### src/rtl/vga_timing_gen.sv
// Parametrised VGA raster timing generator running on the board clock.
// A divider on clock_50 produces pix_en. Sync and blank are registered from the next-state counters so they line up with x/y.
module vga_timing_gen #(
  parameter int   CLK_DIV  = 2,
  parameter int   H_ACTIVE = 640,
  parameter int   H_FP     = 16,
  parameter int   H_SYNC   = 96,
  parameter int   H_BP     = 48,
  parameter int   V_ACTIVE = 480,
  parameter int   V_FP     = 10,
  parameter int   V_SYNC   = 2,
  parameter int   V_BP     = 33,
  parameter logic HS_POL   = 1'b0,
  parameter logic VS_POL   = 1'b0,
  parameter int   CW       = 11
) (
  input  logic          clock_50,
  input  logic          reset_n,
  input  logic          enable,
  output logic          pix_en,
  output logic          vga_hs,
  output logic          vga_vs,
  output logic          blank_n,
  output logic [CW-1:0] x,
  output logic [CW-1:0] y,
  output logic          line_start,
  output logic          frame_start
);

  localparam int H_TOTAL = H_ACTIVE + H_FP + H_SYNC + H_BP;
  localparam int V_TOTAL = V_ACTIVE + V_FP + V_SYNC + V_BP;
  localparam int DW      = (CLK_DIV > 1) ? $clog2(CLK_DIV) : 1;

  localparam logic [DW-1:0] DIV_LAST = DW'(CLK_DIV - 1);
  localparam logic [CW-1:0] H_LAST   = CW'(H_TOTAL - 1);
  localparam logic [CW-1:0] V_LAST   = CW'(V_TOTAL - 1);
  localparam logic [CW-1:0] H_ACT    = CW'(H_ACTIVE);
  localparam logic [CW-1:0] H_SS     = CW'(H_ACTIVE + H_FP);
  localparam logic [CW-1:0] H_SE     = CW'(H_ACTIVE + H_FP + H_SYNC);
  localparam logic [CW-1:0] V_ACT    = CW'(V_ACTIVE);
  localparam logic [CW-1:0] V_SS     = CW'(V_ACTIVE + V_FP);
  localparam logic [CW-1:0] V_SE     = CW'(V_ACTIVE + V_FP + V_SYNC);

  // Elaboration-time guard: the counters must hold H_TOTAL-1 and V_TOTAL-1.
  if ((H_TOTAL > (1 << CW)) || (V_TOTAL > (1 << CW))) begin : g_cw_too_narrow
    $error("vga_timing_gen: CW too narrow for H_TOTAL/V_TOTAL");
  end
  if (CLK_DIV < 1) begin : g_bad_clk_div
    $error("vga_timing_gen: CLK_DIV must be >= 1");
  end

  logic [DW-1:0] div_q, div_d;
  logic [CW-1:0] h_q, h_d;
  logic [CW-1:0] v_q, v_d;
  logic          hs_q, hs_d;
  logic          vs_q, vs_d;
  logic          blank_q, blank_d;
  logic          pix_tick;

  // Gated by reset_n so pix_en stays low while reset is held, even with CLK_DIV=1.
  assign pix_tick = reset_n && enable && (div_q == DIV_LAST);

  always_comb begin
    div_d   = '0;
    h_d     = '0;
    v_d     = '0;
    hs_d    = ~HS_POL;
    vs_d    = ~VS_POL;
    blank_d = 1'b0;
    if (enable) begin
      div_d = (div_q == DIV_LAST) ? '0 : div_q + DW'(1);
      h_d   = h_q;
      v_d   = v_q;
      if (pix_tick) begin
        if (h_q == H_LAST) begin
          h_d = '0;
          v_d = (v_q == V_LAST) ? '0 : v_q + CW'(1);
        end else begin
          h_d = h_q + CW'(1);
        end
      end
      hs_d    = ((h_d >= H_SS) && (h_d < H_SE)) ? HS_POL : ~HS_POL;
      vs_d    = ((v_d >= V_SS) && (v_d < V_SE)) ? VS_POL : ~VS_POL;
      blank_d = (h_d < H_ACT) && (v_d < V_ACT);
    end
  end

  always_ff @(posedge clock_50 or negedge reset_n) begin
    if (!reset_n) begin
      div_q   <= '0;
      h_q     <= '0;
      v_q     <= '0;
      hs_q    <= ~HS_POL;
      vs_q    <= ~VS_POL;
      blank_q <= 1'b0;
    end else begin
      div_q   <= div_d;
      h_q     <= h_d;
      v_q     <= v_d;
      hs_q    <= hs_d;
      vs_q    <= vs_d;
      blank_q <= blank_d;
    end
  end

  assign pix_en      = pix_tick;
  assign line_start  = pix_tick && (h_q == '0);
  assign frame_start = pix_tick && (h_q == '0) && (v_q == '0);
  assign vga_hs      = hs_q;
  assign vga_vs      = vs_q;
  assign blank_n     = blank_q;
  assign x           = h_q;
  assign y           = v_q;

endmodule

### config.mk
export PLATFORM = asap7
export DESIGN_NAME = vga_timing_gen
export DESIGN_NICKNAME = d
export VERILOG_FILES = /design/src/rtl/vga_timing_gen.sv
export SDC_FILE = /design/constraint.sdc
export NUM_CORES = 1
export LEC_CHECK = 0
export BUFFER_PORTS_ARGS = -buffer_cell BUFx2_ASAP7_75t_R
export CORE_MARGIN = 1
export CORE_UTILIZATION = 44
export CORNER = BC
export CTS_CLUSTER_DIAMETER = 5
export DETAILED_ROUTE_END_ITERATION = 8
export PLACE_DENSITY_LB_ADDON = 0.05
export SLEW_MARGIN = 20
export SYNTH_ARGS = -nofsm -noshare
export SYNTH_HDL_FRONTEND = slang
export SYNTH_SLANG_ARGS = --single-unit
### constraint.sdc
# times in ps, capacitances in fF
create_clock -name clock_50 -period 630 [get_ports clock_50]
set_clock_uncertainty 15 [all_clocks]
set_input_delay 126 -clock clock_50 [delete_from_list [all_inputs] [get_ports clock_50]]
set_output_delay 126 -clock clock_50 [all_outputs]
set_load 10 [all_outputs]
### asap7_excerpts/config.mk
# From asap7/config.mk (excerpt)
# The design's config.mk overrides what is set with ?=.
export DONT_USE_CELLS          = *x1p*_ASAP7* *xp*_ASAP7*
export DONT_USE_CELLS          += SDF* ICG*
export IO_PLACER_H             ?= M4
export IO_PLACER_V             ?= M5
export PLACE_DENSITY ?= 0.60
export MIN_ROUTING_LAYER       ?= M2
export MIN_CLK_ROUTING_LAYER   ?= M4
export MAX_ROUTING_LAYER       ?= M7
### asap7_excerpts/tech.lef
# From asap7/lef/asap7_tech_1x_201209.lef (excerpt)
LAYER M1
  TYPE ROUTING ;
  DIRECTION VERTICAL ;
  PITCH 0.036 ;
  WIDTH 0.018 ;
END M1
LAYER M2
  TYPE ROUTING ;
  DIRECTION HORIZONTAL ;
  WIDTH 0.018 ;
  PITCH 0.045 0.036 ;
END M2
LAYER M3
  TYPE ROUTING ;
  DIRECTION VERTICAL ;
  PITCH 0.036 ;
  WIDTH 0.018 ;
END M3
LAYER M4
  TYPE ROUTING ;
  DIRECTION HORIZONTAL ;
  PITCH 0.048 ;
  WIDTH 0.024 ;
END M4
LAYER M5
  TYPE ROUTING ;
  DIRECTION VERTICAL ;
  PITCH 0.048 ;
  WIDTH 0.024 ;
END M5
LAYER M6
  TYPE ROUTING ;
  DIRECTION HORIZONTAL ;
  PITCH 0.064 ;
  WIDTH 0.032 ;
END M6
LAYER M7
  TYPE ROUTING ;
  DIRECTION VERTICAL ;
  PITCH 0.064 ;
  WIDTH 0.032 ;
  TYPE ROUTING ;
  DIRECTION VERTICAL ;
END M7
# From asap7/lef/asap7sc7p5t_28_R_1x_220121a.lef (excerpt)
SITE asap7sc7p5t
  CLASS CORE ;
  SIZE 0.054 BY 0.270 ;
END asap7sc7p5t
### asap7_excerpts/setRC.tcl
# From asap7/setRC.tcl (excerpt)
# kohm/um and fF/um, for estimates until the routed wires are extracted.
set_layer_rc -layer M2 -resistance 4.62311E-02 -capacitance 1.84542E-01
set_layer_rc -layer M3 -resistance 3.63251E-02 -capacitance 1.53955E-01
set_layer_rc -layer M4 -resistance 2.03083E-02 -capacitance 1.89434E-01
set_layer_rc -layer M5 -resistance 1.93005E-02 -capacitance 1.71593E-01
set_layer_rc -layer M6 -resistance 1.18619E-02 -capacitance 1.76146E-01
set_layer_rc -layer M7 -resistance 1.25311E-02 -capacitance 1.47030E-01
set_wire_rc -signal -resistance 3.23151E-02 -capacitance 1.73323E-01
set_wire_rc -clock -resistance 5.13971E-02 -capacitance 1.44549E-01
### asap7_excerpts/cells.lib
/* An excerpt, not the whole library; the values are those that the flow read. It holds, for a
   selection of cell families, the type with the most instances after synthesis (run 1). It also
   covers part of the worst setup path after layout (run 1). Delay tables are given for some arcs of
   that path. All files have the units and conditions of the first. Everything else is left out. */
/* asap7/lib/NLDM/asap7sc7p5t_INVBUF_RVT_FF_nldm_220122.lib.gz */
library (asap7sc7p5t_INVBUF_RVT_FF_nldm_211120) {
  delay_model : table_lookup;
  capacitive_load_unit (1,ff);
  leakage_power_unit : "1pW";
  time_unit : "1ps";
  voltage_unit : "1V";
  nom_temperature : 0;
  nom_voltage : 0.77;
  operating_conditions (PVT_0P77V_0C) {
    process : 1;
    temperature : 0;
    voltage : 0.77;
  }
  lu_table_template (delay_template_7x7_x1) {
    variable_1 : input_net_transition;
    variable_2 : total_output_net_capacitance;
  }
  cell (INVx1_ASAP7_75t_R) {
    area : 0.04374;
    leakage_power () {
      value : 32.6162;
    }
    pin (Y) {
      direction : output;
      function : "!A";
      timing () {
        related_pin : "A";
        timing_sense : negative_unate;
        timing_type : combinational;
        cell_fall (delay_template_7x7_x1) {
          index_1 ("5, 10, 20, 40, 80, 160, 320");
          index_2 ("0.72, 1.44, 2.88, 5.76, 11.52, 23.04, 46.08");
          values ( \
            "4.69356, 6.37879, 9.72935, 16.3992, 29.7051, 56.2699, 109.458", \
            "5.91043, 7.93671, 11.3697, 17.9746, 31.2557, 57.8164, 110.967", \
            "7.4414, 10.1602, 14.3589, 21.2492, 34.4354, 61.0358, 114.182", \
            "9.35102, 13.0167, 18.6943, 27.2499, 40.9069, 67.4718, 120.526", \
            "11.6061, 16.525, 24.021, 35.6269, 53.035, 80.1167, 133.667", \
            "14.0438, 20.6049, 30.6629, 45.8437, 69.4384, 104.651, 159.314", \
            "15.9662, 24.7547, 38.2493, 58.9832, 90.5531, 137.12, 207.424" \
          );
        }
      }
    }
    pin (A) {
      direction : input;
      capacitance : 0.683716;
    }
  }
}
/* asap7/lib/NLDM/asap7sc7p5t_SIMPLE_RVT_FF_nldm_211120.lib.gz */
library (asap7sc7p5t_SIMPLE_RVT_FF_nldm_250407) {
  lu_table_template (delay_template_7x7) {
    variable_1 : input_net_transition;
    variable_2 : total_output_net_capacitance;
  }
  cell (AND3x1_ASAP7_75t_R) {
    area : 0.08748;
    cell_leakage_power : 64.4823;
    leakage_power () {
      value : 64.4823;
    }
    pin (Y) {
      direction : output;
      function : "(A * B * C)";
    }
    pin (A) {
      direction : input;
      capacitance : 0.653322;
    }
    pin (B) {
      direction : input;
      capacitance : 0.612447;
    }
    pin (C) {
      direction : input;
      capacitance : 0.645417;
    }
  }
  cell (AND4x1_ASAP7_75t_R) {
    area : 0.10206;
    pin (Y) {
      direction : output;
      function : "(A * B * C * D)";
      timing () {
        related_pin : "C";
        timing_sense : positive_unate;
        timing_type : combinational;
        cell_rise (delay_template_7x7) {
          index_1 ("5, 10, 20, 40, 80, 160, 320");
          index_2 ("0.72, 1.44, 2.88, 5.76, 11.52, 23.04, 46.08");
          values ( \
            "21.228, 24.1138, 28.9572, 37.3467, 52.886, 83.1932, 143.601", \
            "21.9798, 24.868, 29.7015, 38.0986, 53.6316, 83.9564, 144.355", \
            "23.4164, 26.2972, 31.1271, 39.5331, 55.0666, 85.3881, 145.799", \
            "25.615, 28.5882, 33.5261, 42.048, 57.6613, 87.979, 148.364", \
            "29.1102, 32.1489, 37.1619, 45.7675, 61.5482, 92.0354, 152.426", \
            "34.3787, 37.5717, 42.7477, 51.4943, 67.2519, 97.8454, 158.496", \
            "41.9928, 45.6135, 51.1884, 60.309, 76.4172, 107.058, 167.746" \
          );
        }
      }
    }
    pin (A) {
      direction : input;
      capacitance : 0.65759;
    }
    pin (B) {
      direction : input;
      capacitance : 0.613859;
    }
    pin (C) {
      direction : input;
      capacitance : 0.612111;
    }
    pin (D) {
      direction : input;
      capacitance : 0.630056;
    }
  }
  cell (OR3x1_ASAP7_75t_R) {
    area : 0.08748;
    cell_leakage_power : 72.8067;
    leakage_power () {
      value : 72.8067;
    }
    pin (Y) {
      direction : output;
      function : "(A) + (B) + (C)";
      timing () {
        related_pin : "C";
        timing_sense : positive_unate;
        timing_type : combinational;
        cell_fall (delay_template_7x7) {
          index_1 ("5, 10, 20, 40, 80, 160, 320");
          index_2 ("0.72, 1.44, 2.88, 5.76, 11.52, 23.04, 46.08");
          values ( \
            "19.7481, 22.3152, 26.5745, 33.9556, 47.627, 74.3527, 127.546", \
            "20.6325, 23.1986, 27.4568, 34.8433, 48.5186, 75.2448, 128.466", \
            "22.3352, 24.8895, 29.1497, 36.5426, 50.231, 76.9363, 130.167", \
            "24.8863, 27.5249, 31.9081, 39.4055, 53.1461, 79.8719, 133.097", \
            "28.8688, 31.6153, 36.1276, 43.787, 57.6517, 84.5071, 137.781", \
            "35.5537, 38.5003, 43.2339, 51.0964, 65.1403, 92.0723, 145.468", \
            "46.9844, 50.262, 55.4162, 63.687, 78.1133, 105.19, 158.615" \
          );
        }
      }
    }
    pin (A) {
      direction : input;
      capacitance : 0.653695;
    }
    pin (B) {
      direction : input;
      capacitance : 0.613187;
    }
    pin (C) {
      direction : input;
      capacitance : 0.646268;
    }
  }
}
/* asap7/lib/NLDM/asap7sc7p5t_SEQ_RVT_FF_nldm_220123.lib */
library (asap7sc7p5t_SEQ_RVT_FF_nldm_220123) {
  cell (DFFASRHQNx1_ASAP7_75t_R) {
    area : 0.37908;
    leakage_power () {
      value : 190.671;
    }
    pin (QN) {
      direction : output;
      function : "IQN";
    }
    pin (CLK) {
      direction : input;
      capacitance : 0.503152;
    }
    pin (D) {
      direction : input;
      capacitance : 0.623429;
    }
    pin (RESETN) {
      direction : input;
      capacitance : 0.802909;
    }
    pin (SETN) {
      direction : input;
      capacitance : 1.16446;
    }
    ff (IQN,IQNN) {
      clear : "!SETN";
      clocked_on : "CLK";
      next_state : "!D";
      preset : "!RESETN";
    }
  }
}
Cells and area after synthesis (run 1), for the excerpt's cell types:

Cells by type
* INVx1: count 31, area of all instances 1.356 µm²
* DFFASRHQNx1: count 26, area of all instances 9.856 µm²
* AND3x1: count 12, area of all instances 1.050 µm²
* OR3x1: count 12, area of all instances 1.050 µm²
* AND4x1: count 6, area of all instances 0.612 µm²
* types not in the excerpt (20): count 86, area of all instances 9.287 µm²
* all cells: count 173, area of all instances 23.211 µm²

Slew, load and delay along the final worst setup path (run 1):

With extracted wires. A load is pins plus wire; the timer also models wire resistance, so a delay can differ from the table's value at that load.

* kind: in2out
* input arrival: 126.0 ps

Arcs
* BUFx2: arc A->Y, transitions rise->rise, input wire delay 0.0 ps, slew at the input 0.1 ps, fanout 28, output load 27.55 fF, arc delay 43.2 ps
* INVx1: arc A->Y, transitions rise->fall, input wire delay 7.2 ps, slew at the input 94.0 ps, fanout 2, output load 1.40 fF, arc delay 16.9 ps
* OR3x1: arc C->Y, transitions fall->fall, input wire delay 0.1 ps, slew at the input 23.5 ps, fanout 2, output load 1.48 fF, arc delay 25.4 ps
* INVx1: arc A->Y, transitions fall->rise, input wire delay 0.0 ps, slew at the input 12.9 ps, fanout 6, output load 5.17 fF, arc delay 19.3 ps
* AND5x1: arc D->Y, transitions rise->rise, input wire delay 0.7 ps, slew at the input 34.2 ps, fanout 2, output load 1.97 fF, arc delay 35.9 ps
* AND4x1: arc C->Y, transitions rise->rise, input wire delay 0.3 ps, slew at the input 19.9 ps, fanout 1, output load 0.78 fF, arc delay 23.6 ps
* BUFx2: arc A->Y, transitions rise->rise, input wire delay 0.1 ps, slew at the input 10.7 ps, fanout 1, output load 10.15 fF, arc delay 26.4 ps

* arrival: 326.2 ps
* required time: 489.0 ps
* slack: 162.8 ps

==> results of run 1 <==
[flip-flops by register name (all words and copies together), names as in the netlist]
signal,cells
x,11
y,11
blank_n,1
div_q,1
vga_hs,1
vga_vs,1
[stage by stage]
stage / setup WS, ps / cell area (um2)
CTS: 164 / 27.8
global placement: 169 / 27.4
detailed placement: 166 / 27.4
floorplan: 145 / 24.3
global route: 156 / 27.8
finish: 163 / 27.8
[routing by layer]
metal  GRT usage, %  share of wire, %  up-vias
M7                0                 0        -
M3             14.4                48      110
M2             16.7                40      998
M6                0                 0        0
M5             2.22               2.6        0
M4             2.03               9.2       15
M1                -                 -      659
[critical path, delay by kind of cell]
kind / cells / cell delay [ps]
buf+inv: 4 / 106
simple gates: 3 / 85
[final timing paths]
path,startpoint,to,slack [ps],cells past startpoint
worst max-delay path,reset_n,frame_start,163,7
worst min-delay path,y[8],y[8],34,1
worst max register to register,x[4],blank_n,341,6
worst min register to register,y[8],y[8],34,1
max in group asynchronous,reset_n,vga_vs,473,1
min in group asynchronous,reset_n,x[8],85,1
[layout by cell type, fill, tap and decap left out, drive strengths merged]
cell type / Yosys / routed
AND2: 9 / 9
AND3: 12 / 12
AND4: 6 / 6
AND5: 6 / 6
AO21: 5 / 5
AOI21: 3 / 3
BUF: 6 / 34
DFFASRHQN: 26 / 26
INV: 32 / 32
NAND2: 11 / 11
NAND3: 1 / 1
NOR2: 8 / 8
OA211: 2 / 2
OAI21: 1 / 1
OR2: 5 / 5
OR3: 12 / 12
OR4: 10 / 10
OR5: 6 / 6
TIEHI: 1 / 26
XNOR2: 11 / 11
[kinds of logic (layout without fill, tap and decap cells)]
| family | after synthesis | in the layout | share of synthesized area [%] |
|---|---|---|---|
| AND/OR/NAND/NOR | 86 | 86 | 36.0 |
| buffers and inverters | 38 | 66 | 8.67 |
| flip-flops | 26 | 26 | 42.5 |
| AO/OA/AOI/OAI | 11 | 11 | 4.90 |
| XOR/XNOR | 11 | 11 | 7.79 |
| other | 1 | 26 | 0.188 |
[final cells by class]
cell class | count | area, um2
inverter | 32 | 1.41
tap | 52 | 1.52
fill | 301 | 23.0
timing repair buffer | 30 | 2.19
sequential | 26 | 9.86
clock buffer | 4 | 0.394
multi-input combinational | 108 | 11.3
tie | 26 | 1.14
[power breakdown]
group	switching, mW	internal (mW)
Sequential	0.000464	0.0364
Clock	0.0186	0.0137
Combinational	0.00686	0.00196
Total	0.0259	0.0520
==> impl_metrics.py, run 1 <==
metrics = {
    "run_status": {
        "outcome": "finished clean",
    },
    "worst_setup_path": {
        "start_kind": "input port",
        "slowest_delay_ps": 43,
        "kind_of_capture_point_of_the_worst_setup_path": "output port",
        "critPathArrivalTime_ps": 326,
        "required_ps": 489,
        "cp_slowest_cell": "BUFx2",
        "timing.critical_path.cells": "BUFx2 -> INVx1 -> OR3x1 -> INVx1 -> AND5x1 -> AND4x1 -> BUFx2",
        "setup.worst_path.class": "in2out",
        "cp_max_fo": 28,
    },
    "power": {
        "p_per_area_nw_per_um2": 2800,
        "leakagePower_nw": 14.0,
        "max-vdd-ir-drop_mv": 0.726,
        "power.total_uw": 77.9,
    },
    "detailed_routing": {
        "first_iter_violations": 35,
        "routedLengthm2_um": 194,
        "dr.pass1.iters": 3,
        "vias_after_detailed_routing": 1782,
        "drt.antenna.violating_nets": 0,
        "wl_per_cell_um": 1.77,
        "drt_wl_total_um": 491,
        "m4_routed_wirelength_um": 45,
        "drt-vias-per-instance": 6.41,
        "dr_wl_m3_um": 238,
        "route.detailed.drc": 0,
    },
    "timing": {
        "setup_repair_after_global_routing_missed_its_margin": "no",
        "shortest_period_the_worst_path_allows_ps": 467,
        "max_freq_mhz": 2140,
        "finalSetupTns_ps": 0,
        "setup_viol_count_final": 0,
        "drv_slew": 0,
        "period_share_pct": 74.2,
        "timing_hold_violations_final": 0,
        "worst_slew_margin_rel_pct": 70.5,
        "max_slew.worst_pin.slew_ps": 94.3,
        "fin_hold_ws_ps": 33.6,
    },
    "final_layout": {
        "final_core_utilization_pct": 54.7,
        "area_delta_synth_final_pct": 19.8,
        "final_cell_count_no_fill": 278,
        "nNetsFinal": 230,
        "final_layout_size_suffix_gt1_share_pct": 26.5,
        "diodes": 0,
    },
    "clock_network": {
        "holdBufCountCts": 0,
        "post-cts-setup-buffer-count": 0,
        "cts-buffers-inserted": 3,
        "cts.repair.resized": 0,
        "clk_root_buffer_cell": "BUFx2",
        "clock_tree.buffer_depth": 2,
        "cts.sinks": 26,
        "cts-htree-levels": 1,
        "insertion_delay_ps": 37,
        "cts_tree": "built",
        "clk_transition_reported_paths_ps": 33,
    },
    "synthesis": {
        "netlist.area_leader.share_pct": 42.5,
        "synth_area_leader_cell": "DFFASRHQNx1",
        "syn_inst": 173,
        "syn_avg_cell_area_um2": 0.134,
        "flip_flop_and_latch_count_after_synthesis": 26,
        "synth.cells.most_frequent": "INVx1 (31), DFFASRHQNx1 (26), AND3x1 (12), OR3x1 (12), NAND2x1 (11)",
        "synth_ff_type": "DFFASRHQNx1",
        "synth_sequential_area_ratio_pct": 42.5,
        "yosys_warnings": 1,
        "netlist-cell-type-count": 25,
        "netlist_area_um2": 23.2,
        "synth_area_leaders": "DFFASRHQNx1 (42%), INVx1 (5.8%), XNOR2x2 (5.5%)",
        "asyncSetResetFlopFracSynth_pct": 100,
        "synthMostInstantiatedCell": "INVx1",
    },
    "floorplanning": {
        "boundaryPins": 31,
        "floorplan.die_area_um2": 85.8,
        "die_extent_in_x_um": 9.26,
        "core_um2": 50.8,
        "core.rowCount": 26,
        "floorplan.initialDensity_pct": 45.7,
        "die-height_um": 9.26,
    },
    "placed_design": {
        "place.port_buffers": 30,
        "dp.final_hpwl_um": 367,
        "place_inst": 274,
        "gp_congestion": 0.549,
    },
    "global_route": {
        "track_usage_pct": 7.26,
        "grt_pass1_vias": 1669,
        "grt_pass1_wl_um": 806,
        "pin_count_of_the_biggest_net_entering_global_routing": 29,
        "overflow": 0,
    },
    "run": {
        "max-cap-violations": 0,
    },
    "hold_path": {
        "hold_class": "reg2reg",
    },
}
No activity file was read; power rests on OpenSTA's default activity.
==> inputs of run 2 (changes only) <==
- clock period: 630 -> 444 ps (I/O delays scaled with it)
==> run 2 against run 1 <==
Flip-flop and latch count unchanged. Combinational power increased by 48%. Worst setup slack got worse by 75 ps. Via count rose by 2.4%. Register-to-register slack got worse by 190 ps. Largest cell class unchanged. Largest power group unchanged. Highest routed layer unchanged.
==> impl_metrics.py, run 2 (synthesis results as in run 1) <==
metrics = {
    "clock_network": {
        "cts-buffers-inserted": 3,
        "cts_tree": "built",
        "clk_root_buffer_cell": "BUFx2",
        "cts.repair.resized": 0,
        "insertion_delay_ps": 38,
        "cts-htree-levels": 1,
        "cts.sinks": 26,
        "clk_transition_reported_paths_ps": 34,
        "clock_tree.buffer_depth": 2,
        "holdBufCountCts": 0,
        "post-cts-setup-buffer-count": 0,
    },
    "placed_design": {
        "place_inst": 276,
        "detailedPlace.worstSlack_ps": 94.1,
        "gp_congestion": 0.545,
        "dp.final_hpwl_um": 379,
        "place.port_buffers": 30,
        "place_area_um2": 27.6,
    },
    "timing": {
        "period_share_pct": 80.1,
        "timing_hold_violations_final": 0,
        "max_slew.worst_pin.slew_ps": 64.9,
        "setup_viol_count_final": 0,
        "post_route_worst_setup_slack_ps": 88.3,
        "setup_repair_after_global_routing_missed_its_margin": "no",
        "drv_slew": 0,
        "fin_hold_ws_ps": 33.8,
        "shortest_period_the_worst_path_allows_ps": 356,
        "finalSetupTns_ps": 0,
        "worst_slew_margin_rel_pct": 79.7,
        "max_freq_mhz": 2810,
    },
    "floorplanning": {
        "die_extent_in_x_um": 9.26,
        "die-height_um": 9.26,
        "core_um2": 50.8,
        "floorplan.initialDensity_pct": 45.7,
        "floorplan.die_area_um2": 85.8,
        "core.rowCount": 26,
        "boundaryPins": 31,
    },
    "global_route": {
        "grt_pass1_wl_um": 819,
        "overflow": 0,
        "track_usage_pct": 7.29,
        "pin_count_of_the_biggest_net_entering_global_routing": 28,
        "groute.layer.m4.usage_pct": 2.31,
        "groute.layer.m2.usage_pct": 16.3,
        "grt_pass1_vias": 1703,
        "gr-usage-m3_pct": 14.7,
        "busiest_layer_in_global_routing": "M2",
    },
    "detailed_routing": {
        "drt-vias-per-instance": 6.51,
        "wl_per_cell_um": 1.78,
        "vias_after_detailed_routing": 1824,
        "first_iter_violations": 40,
        "drt_wl_total_um": 498,
        "dr.pass1.iters": 4,
        "drt.antenna.violating_nets": 0,
        "route.detailed.drc": 0,
    },
    "hold_path": {
        "hold_class": "reg2reg",
        "hold_end": "y[8]",
        "whs_path_depth": 1,
        "hp-start": "y[8]",
    },
    "worst_setup_path": {
        "setup.worst_path.class": "reg2out",
        "required_ps": 340,
        "cp_max_fo": 8,
        "regToRegEndpoint": "blank_n",
        "start_kind": "flip-flop",
        "rr_worst_depth": 6,
        "critPathArrivalTime_ps": 252,
        "r2r-start": "x[4]",
        "ff2ff_setup_slack_ps": 155,
        "kind_of_capture_point_of_the_worst_setup_path": "output port",
    },
    "final_layout": {
        "nNetsFinal": 232,
        "area_delta_synth_final_pct": 20.1,
        "final_layout_size_suffix_gt1_share_pct": 27.2,
        "mostFrequentLayoutCells": "BUFx2 (33), INVx1 (31), DFFASRHQNx1 (26), TIEHIx1 (26)",
        "most_common_cell_after_layout_fill_and_taps_aside": "BUFx2",
        "postLayoutCellArea_um2": 27.9,
        "diodes": 0,
        "final_cell_count_no_fill": 280,
    },
    "power": {
        "p_per_area_nw_per_um2": 3740,
        "max-vdd-ir-drop_mv": 1.10,
        "leakagePower_nw": 14.0,
    },
    "run": {
        "max-cap-violations": 0,
    },
    "run_status": {
        "outcome": "finished clean",
    },
}
run 2: cell count changes in the layout (fill, tap and decap cells not counted), sizes merged:
cell,previous run,this run
INV,32,33
BUF,34,35
run 2: cell type report:
type / count / area [um2]
tie cells: 26 / 1.14
clock buffers: 3 / 0.219
well taps: 52 / 1.52
inverters: 32 / 1.41
multi-input cells: 108 / 11.3
clock inverters: 1 / 0.0729
fillers: 291 / 22.9
flip-flops and latches: 26 / 9.86
repair buffers: 32 / 2.36
run 2: critical path, cell delays in order, from the launching register on:
cell and delay (ps):
DFFASRHQNx1 64, AND4x1 32, AND5x1 31, AND5x1 33
AND4x1 24, BUFx2 27
run 2: per-layer routing:
layer	share of wire [%]	up-vias	routed length, um
M7	0	-	0
M6	0	0	0
M5	3.2	0	16
M4	9.8	20	49
M3	49	134	243
M2	38	1007	188
M1	-	663	-
run 2: per-stage QoR:
stage,power (mW),utilization (%)
5_1_grt,0.108,54.9
3_3_place_gp,0.0670,54.3
3_5_place_dp,0.0671,54.3
2_1_floorplan,0.0632,-
6_report,0.104,54.9
4_1_cts,0.105,54.9
run 2: worst max-delay path by stage:
stage,from,to,slack [ps],depth (start not counted)
finish,x[7],frame_start,88,5
global route,x[7],frame_start,81,5
CTS,x[7],frame_start,88,5
detailed placement,enable,frame_start,94,7
global placement,enable,frame_start,98,7
floorplan,enable,frame_start,33,6
run 2: power by group:
group | total [mW] | switching [mW] | internal (mW)
registers | 0.0523 | 0.000670 | 0.0516
logic | 0.0131 | 0.00988 | 0.00321
clock network | 0.0388 | 0.0281 | 0.0107
total | 0.104 | 0.0387 | 0.0655
==> inputs of run 3 (changes only) <==
- ABC_AREA: not set -> 1
- clock period: 444 -> 310 ps (I/O delays scaled with it)
==> run 3 against run 2 <==
Non-clock buffer count rose by 5. Critical endpoint unchanged. Hold slack lost 22 ps. Final area up 34%. Sequential share of layout area is 8.9 points lower.
==> impl_metrics.py, run 3 <==
metrics = {
    "timing": {
        "shortest_period_the_worst_path_allows_ps": 301,
        "timing_hold_violations_final": 0,
        "setup_repair_after_global_routing_missed_its_margin": "no",
        "max_slew.worst_pin.slew_ps": 69.1,
        "drv_slew": 0,
        "period_share_pct": 97.0,
        "setup_viol_count_final": 0,
        "finalSetupTns_ps": 0,
        "max_freq_mhz": 3320,
        "worst_slew_margin_rel_pct": 78.4,
    },
    "detailed_routing": {
        "vias_after_detailed_routing": 2077,
        "wl_per_cell_um": 1.71,
        "first_iter_violations": 42,
        "dr.pass1.iters": 2,
        "drt_wl_total_um": 620,
        "route.detailed.drc": 0,
        "drt-vias-per-instance": 5.74,
        "drt.antenna.violating_nets": 0,
    },
    "final_layout": {
        "sequential_cell_area_um2": 9.86,
        "nNetsFinal": 304,
        "final_layout_size_suffix_gt1_share_pct": 31.0,
        "most_common_cell_after_layout_fill_and_taps_aside": "NOR2x1",
        "postLayoutCellArea_um2": 37.3,
        "diodes": 0,
        "area_delta_synth_final_pct": 16.4,
        "number_of_fill_cells": 414,
        "mostFrequentLayoutCells": "NOR2x1 (39), INVx1 (36), BUFx2 (34)",
        "area_used_by_multi_input_combinational_logic_um2": 19.2,
    },
    "global_route": {
        "grt_pass1_wl_um": 1000,
        "grt_pass1_vias": 1992,
        "overflow": 0,
        "track_usage_pct": 7.18,
        "pin_count_of_the_biggest_net_entering_global_routing": 24,
    },
    "clock_network": {
        "clk_transition_reported_paths_ps": 35,
        "cts.sinks": 26,
        "cts-htree-levels": 1,
        "insertion_delay_ps": 39,
        "cts-buffers-inserted": 3,
        "cts.repair.resized": 0,
        "cts_tree": "built",
        "clock_tree.buffer_depth": 2,
        "clk_root_buffer_cell": "BUFx2",
    },
    "floorplanning": {
        "die-height_um": 10.5,
        "boundaryPins": 31,
        "core.rowCount": 31,
        "floorplan.initialDensity_pct": 45.1,
        "floorplan.die_area_um2": 111,
        "core_um2": 71.0,
        "die_extent_in_x_um": 10.5,
    },
    "synthesis": {
        "netlist-cell-type-count": 27,
        "synth_ff_type": "DFFASRHQNx1",
        "flip_flop_and_latch_count_after_synthesis": 26,
        "netlist.area_leader.share_pct": 30.8,
        "syn_inst": 241,
        "synth_area_leader_cell": "DFFASRHQNx1",
        "yosys_warnings": 1,
        "syn_avg_cell_area_um2": 0.133,
        "synth_sequential_area_ratio_pct": 30.8,
        "netlist_area_um2": 32.0,
        "synthMostInstantiatedCell": "NOR2x1",
        "asyncSetResetFlopFracSynth_pct": 100,
        "synth.cells.most_frequent": "NOR2x1 (39), INVx1 (36), DFFASRHQNx1 (26), NAND2x1 (26), NOR2x2 (14)",
        "synth_area_leaders": "DFFASRHQNx1 (31%), NOR2x1 (11%), NAND2x1 (7.1%)",
    },
    "worst_setup_path": {
        "kind_of_capture_point_of_the_worst_setup_path": "output port",
        "timing.critical_path.cells": "INVx2 -> NOR2x2 -> AND4x1 -> AND5x1 -> BUFx2",
        "slowest_delay_ps": 59,
        "critPathArrivalTime_ps": 224,
        "required_ps": 233,
        "startpoint": "x[5]",
        "cp_max_fo": 5,
        "cp_slowest_cell": "DFFASRHQNx1",
        "start_kind": "flip-flop",
        "r2r-start": "x[4]",
        "setup.worst_path.class": "reg2out",
        "cp_top_family": "simple AND/OR/NAND/NOR gates",
        "worstPathBufferInverterCount": 2,
    },
    "placed_design": {
        "dp.final_hpwl_um": 516,
        "place.port_buffers": 30,
        "place_area_um2": 36.9,
        "gp_congestion": 0.536,
    },
    "run_status": {
        "outcome": "finished clean",
    },
    "hold_path": {
        "hold_class": "in2async",
    },
    "power": {
        "p_per_area_nw_per_um2": 4180,
        "max-vdd-ir-drop_mv": 2.02,
        "leakagePower_nw": 18.5,
    },
    "run": {
        "max-cap-violations": 0,
    },
}
==> run 3: changes by cell type after synthesis, moves of 6 or more <==
cell / delta
AND3x1: -7
INVx2: +6
NAND2x1: +15
NAND2x2: +7
NAND3x1: +10
NOR2x1: +31
NOR2x2: +14
NOR3x1: +12
OAI21x1: +8
OR3x1: -12
OR4x1: -10
OR5x1: -6
XNOR2x2: -8
==> run 3: final timing paths <==
path,to,slack [ps],cells after the start
min in group clock_50,x[0],36,3
worst min register to register,div_q,42,1
worst min-delay path,x[10],12,2
worst max-delay path,frame_start,9,5
max in group asynchronous,vga_vs,199,3
worst max register to register,vga_vs,54,8
==> run 3: metrics by stage <==
step           power (mW)  hold slack (ps)  instances  utilization [%]  setup WS [ps]
2_1_floorplan      0.0933             21.2        266                -           13.3
3_3_place_gp        0.100             39.2        357             52.0           35.1
3_5_place_dp        0.100             39.6        357             52.0           31.5
4_1_cts             0.158             11.0        362             52.5           7.59
5_1_grt             0.161             9.95        362             52.5          0.794
6_report            0.156             12.0        362             52.5           9.19
==> run 3: metal layers <==
layer	vias to the layer above	track usage (%)	routed length, um
M1	826	-	-
M2	1177	17.5	267
M3	58	14.3	310
M4	16	1.69	27
M5	0	1.38	15
M6	0	0	0
M7	-	0	0
==> run 3: what timing repair did <==
action | 4_1_cts | 5_1_grt
hold buffers | 1 | 0
setup buffers | 0 | 0
hold endpoints to repair | 1 | 0
==> run 3: kinds of logic after synthesis <==
group	count (synthesis)	share of synthesized area (%)
other cells	1	0.137
xor+xnor	4	2.00
buf+inv	52	8.93
compound gates	27	9.20
flops	26	30.8
simple gates	131	48.9
==> run 3: worst register-to-register path, delay by kind of cell (launching register included) <==
kind	cells	stage delay [ps]
compound gates	1	20
flops	1	73
simple gates	7	135
==> run 3: power breakdown <==
group / switching, mW / leakage, nW / internal (mW) / total (mW)
Clock: 0.0421 / 0.179 / 0.0154 / 0.0575
Combinational: 0.0177 / 15.6 / 0.00535 / 0.0230
Sequential: 0.00120 / 2.68 / 0.0739 / 0.0751
==> run 3: layout make-up <==
type / instances / share of cell area, %
repair buffers: 37 / 7.48
inverters: 45 / 5.71
multi-input cells: 162 / 51.7
well taps: 62 / 4.85
flip-flops and latches: 26 / 26.5
clock inverters: 1 / 0.196
tie cells: 26 / 3.05
clock buffers: 3 / 0.587
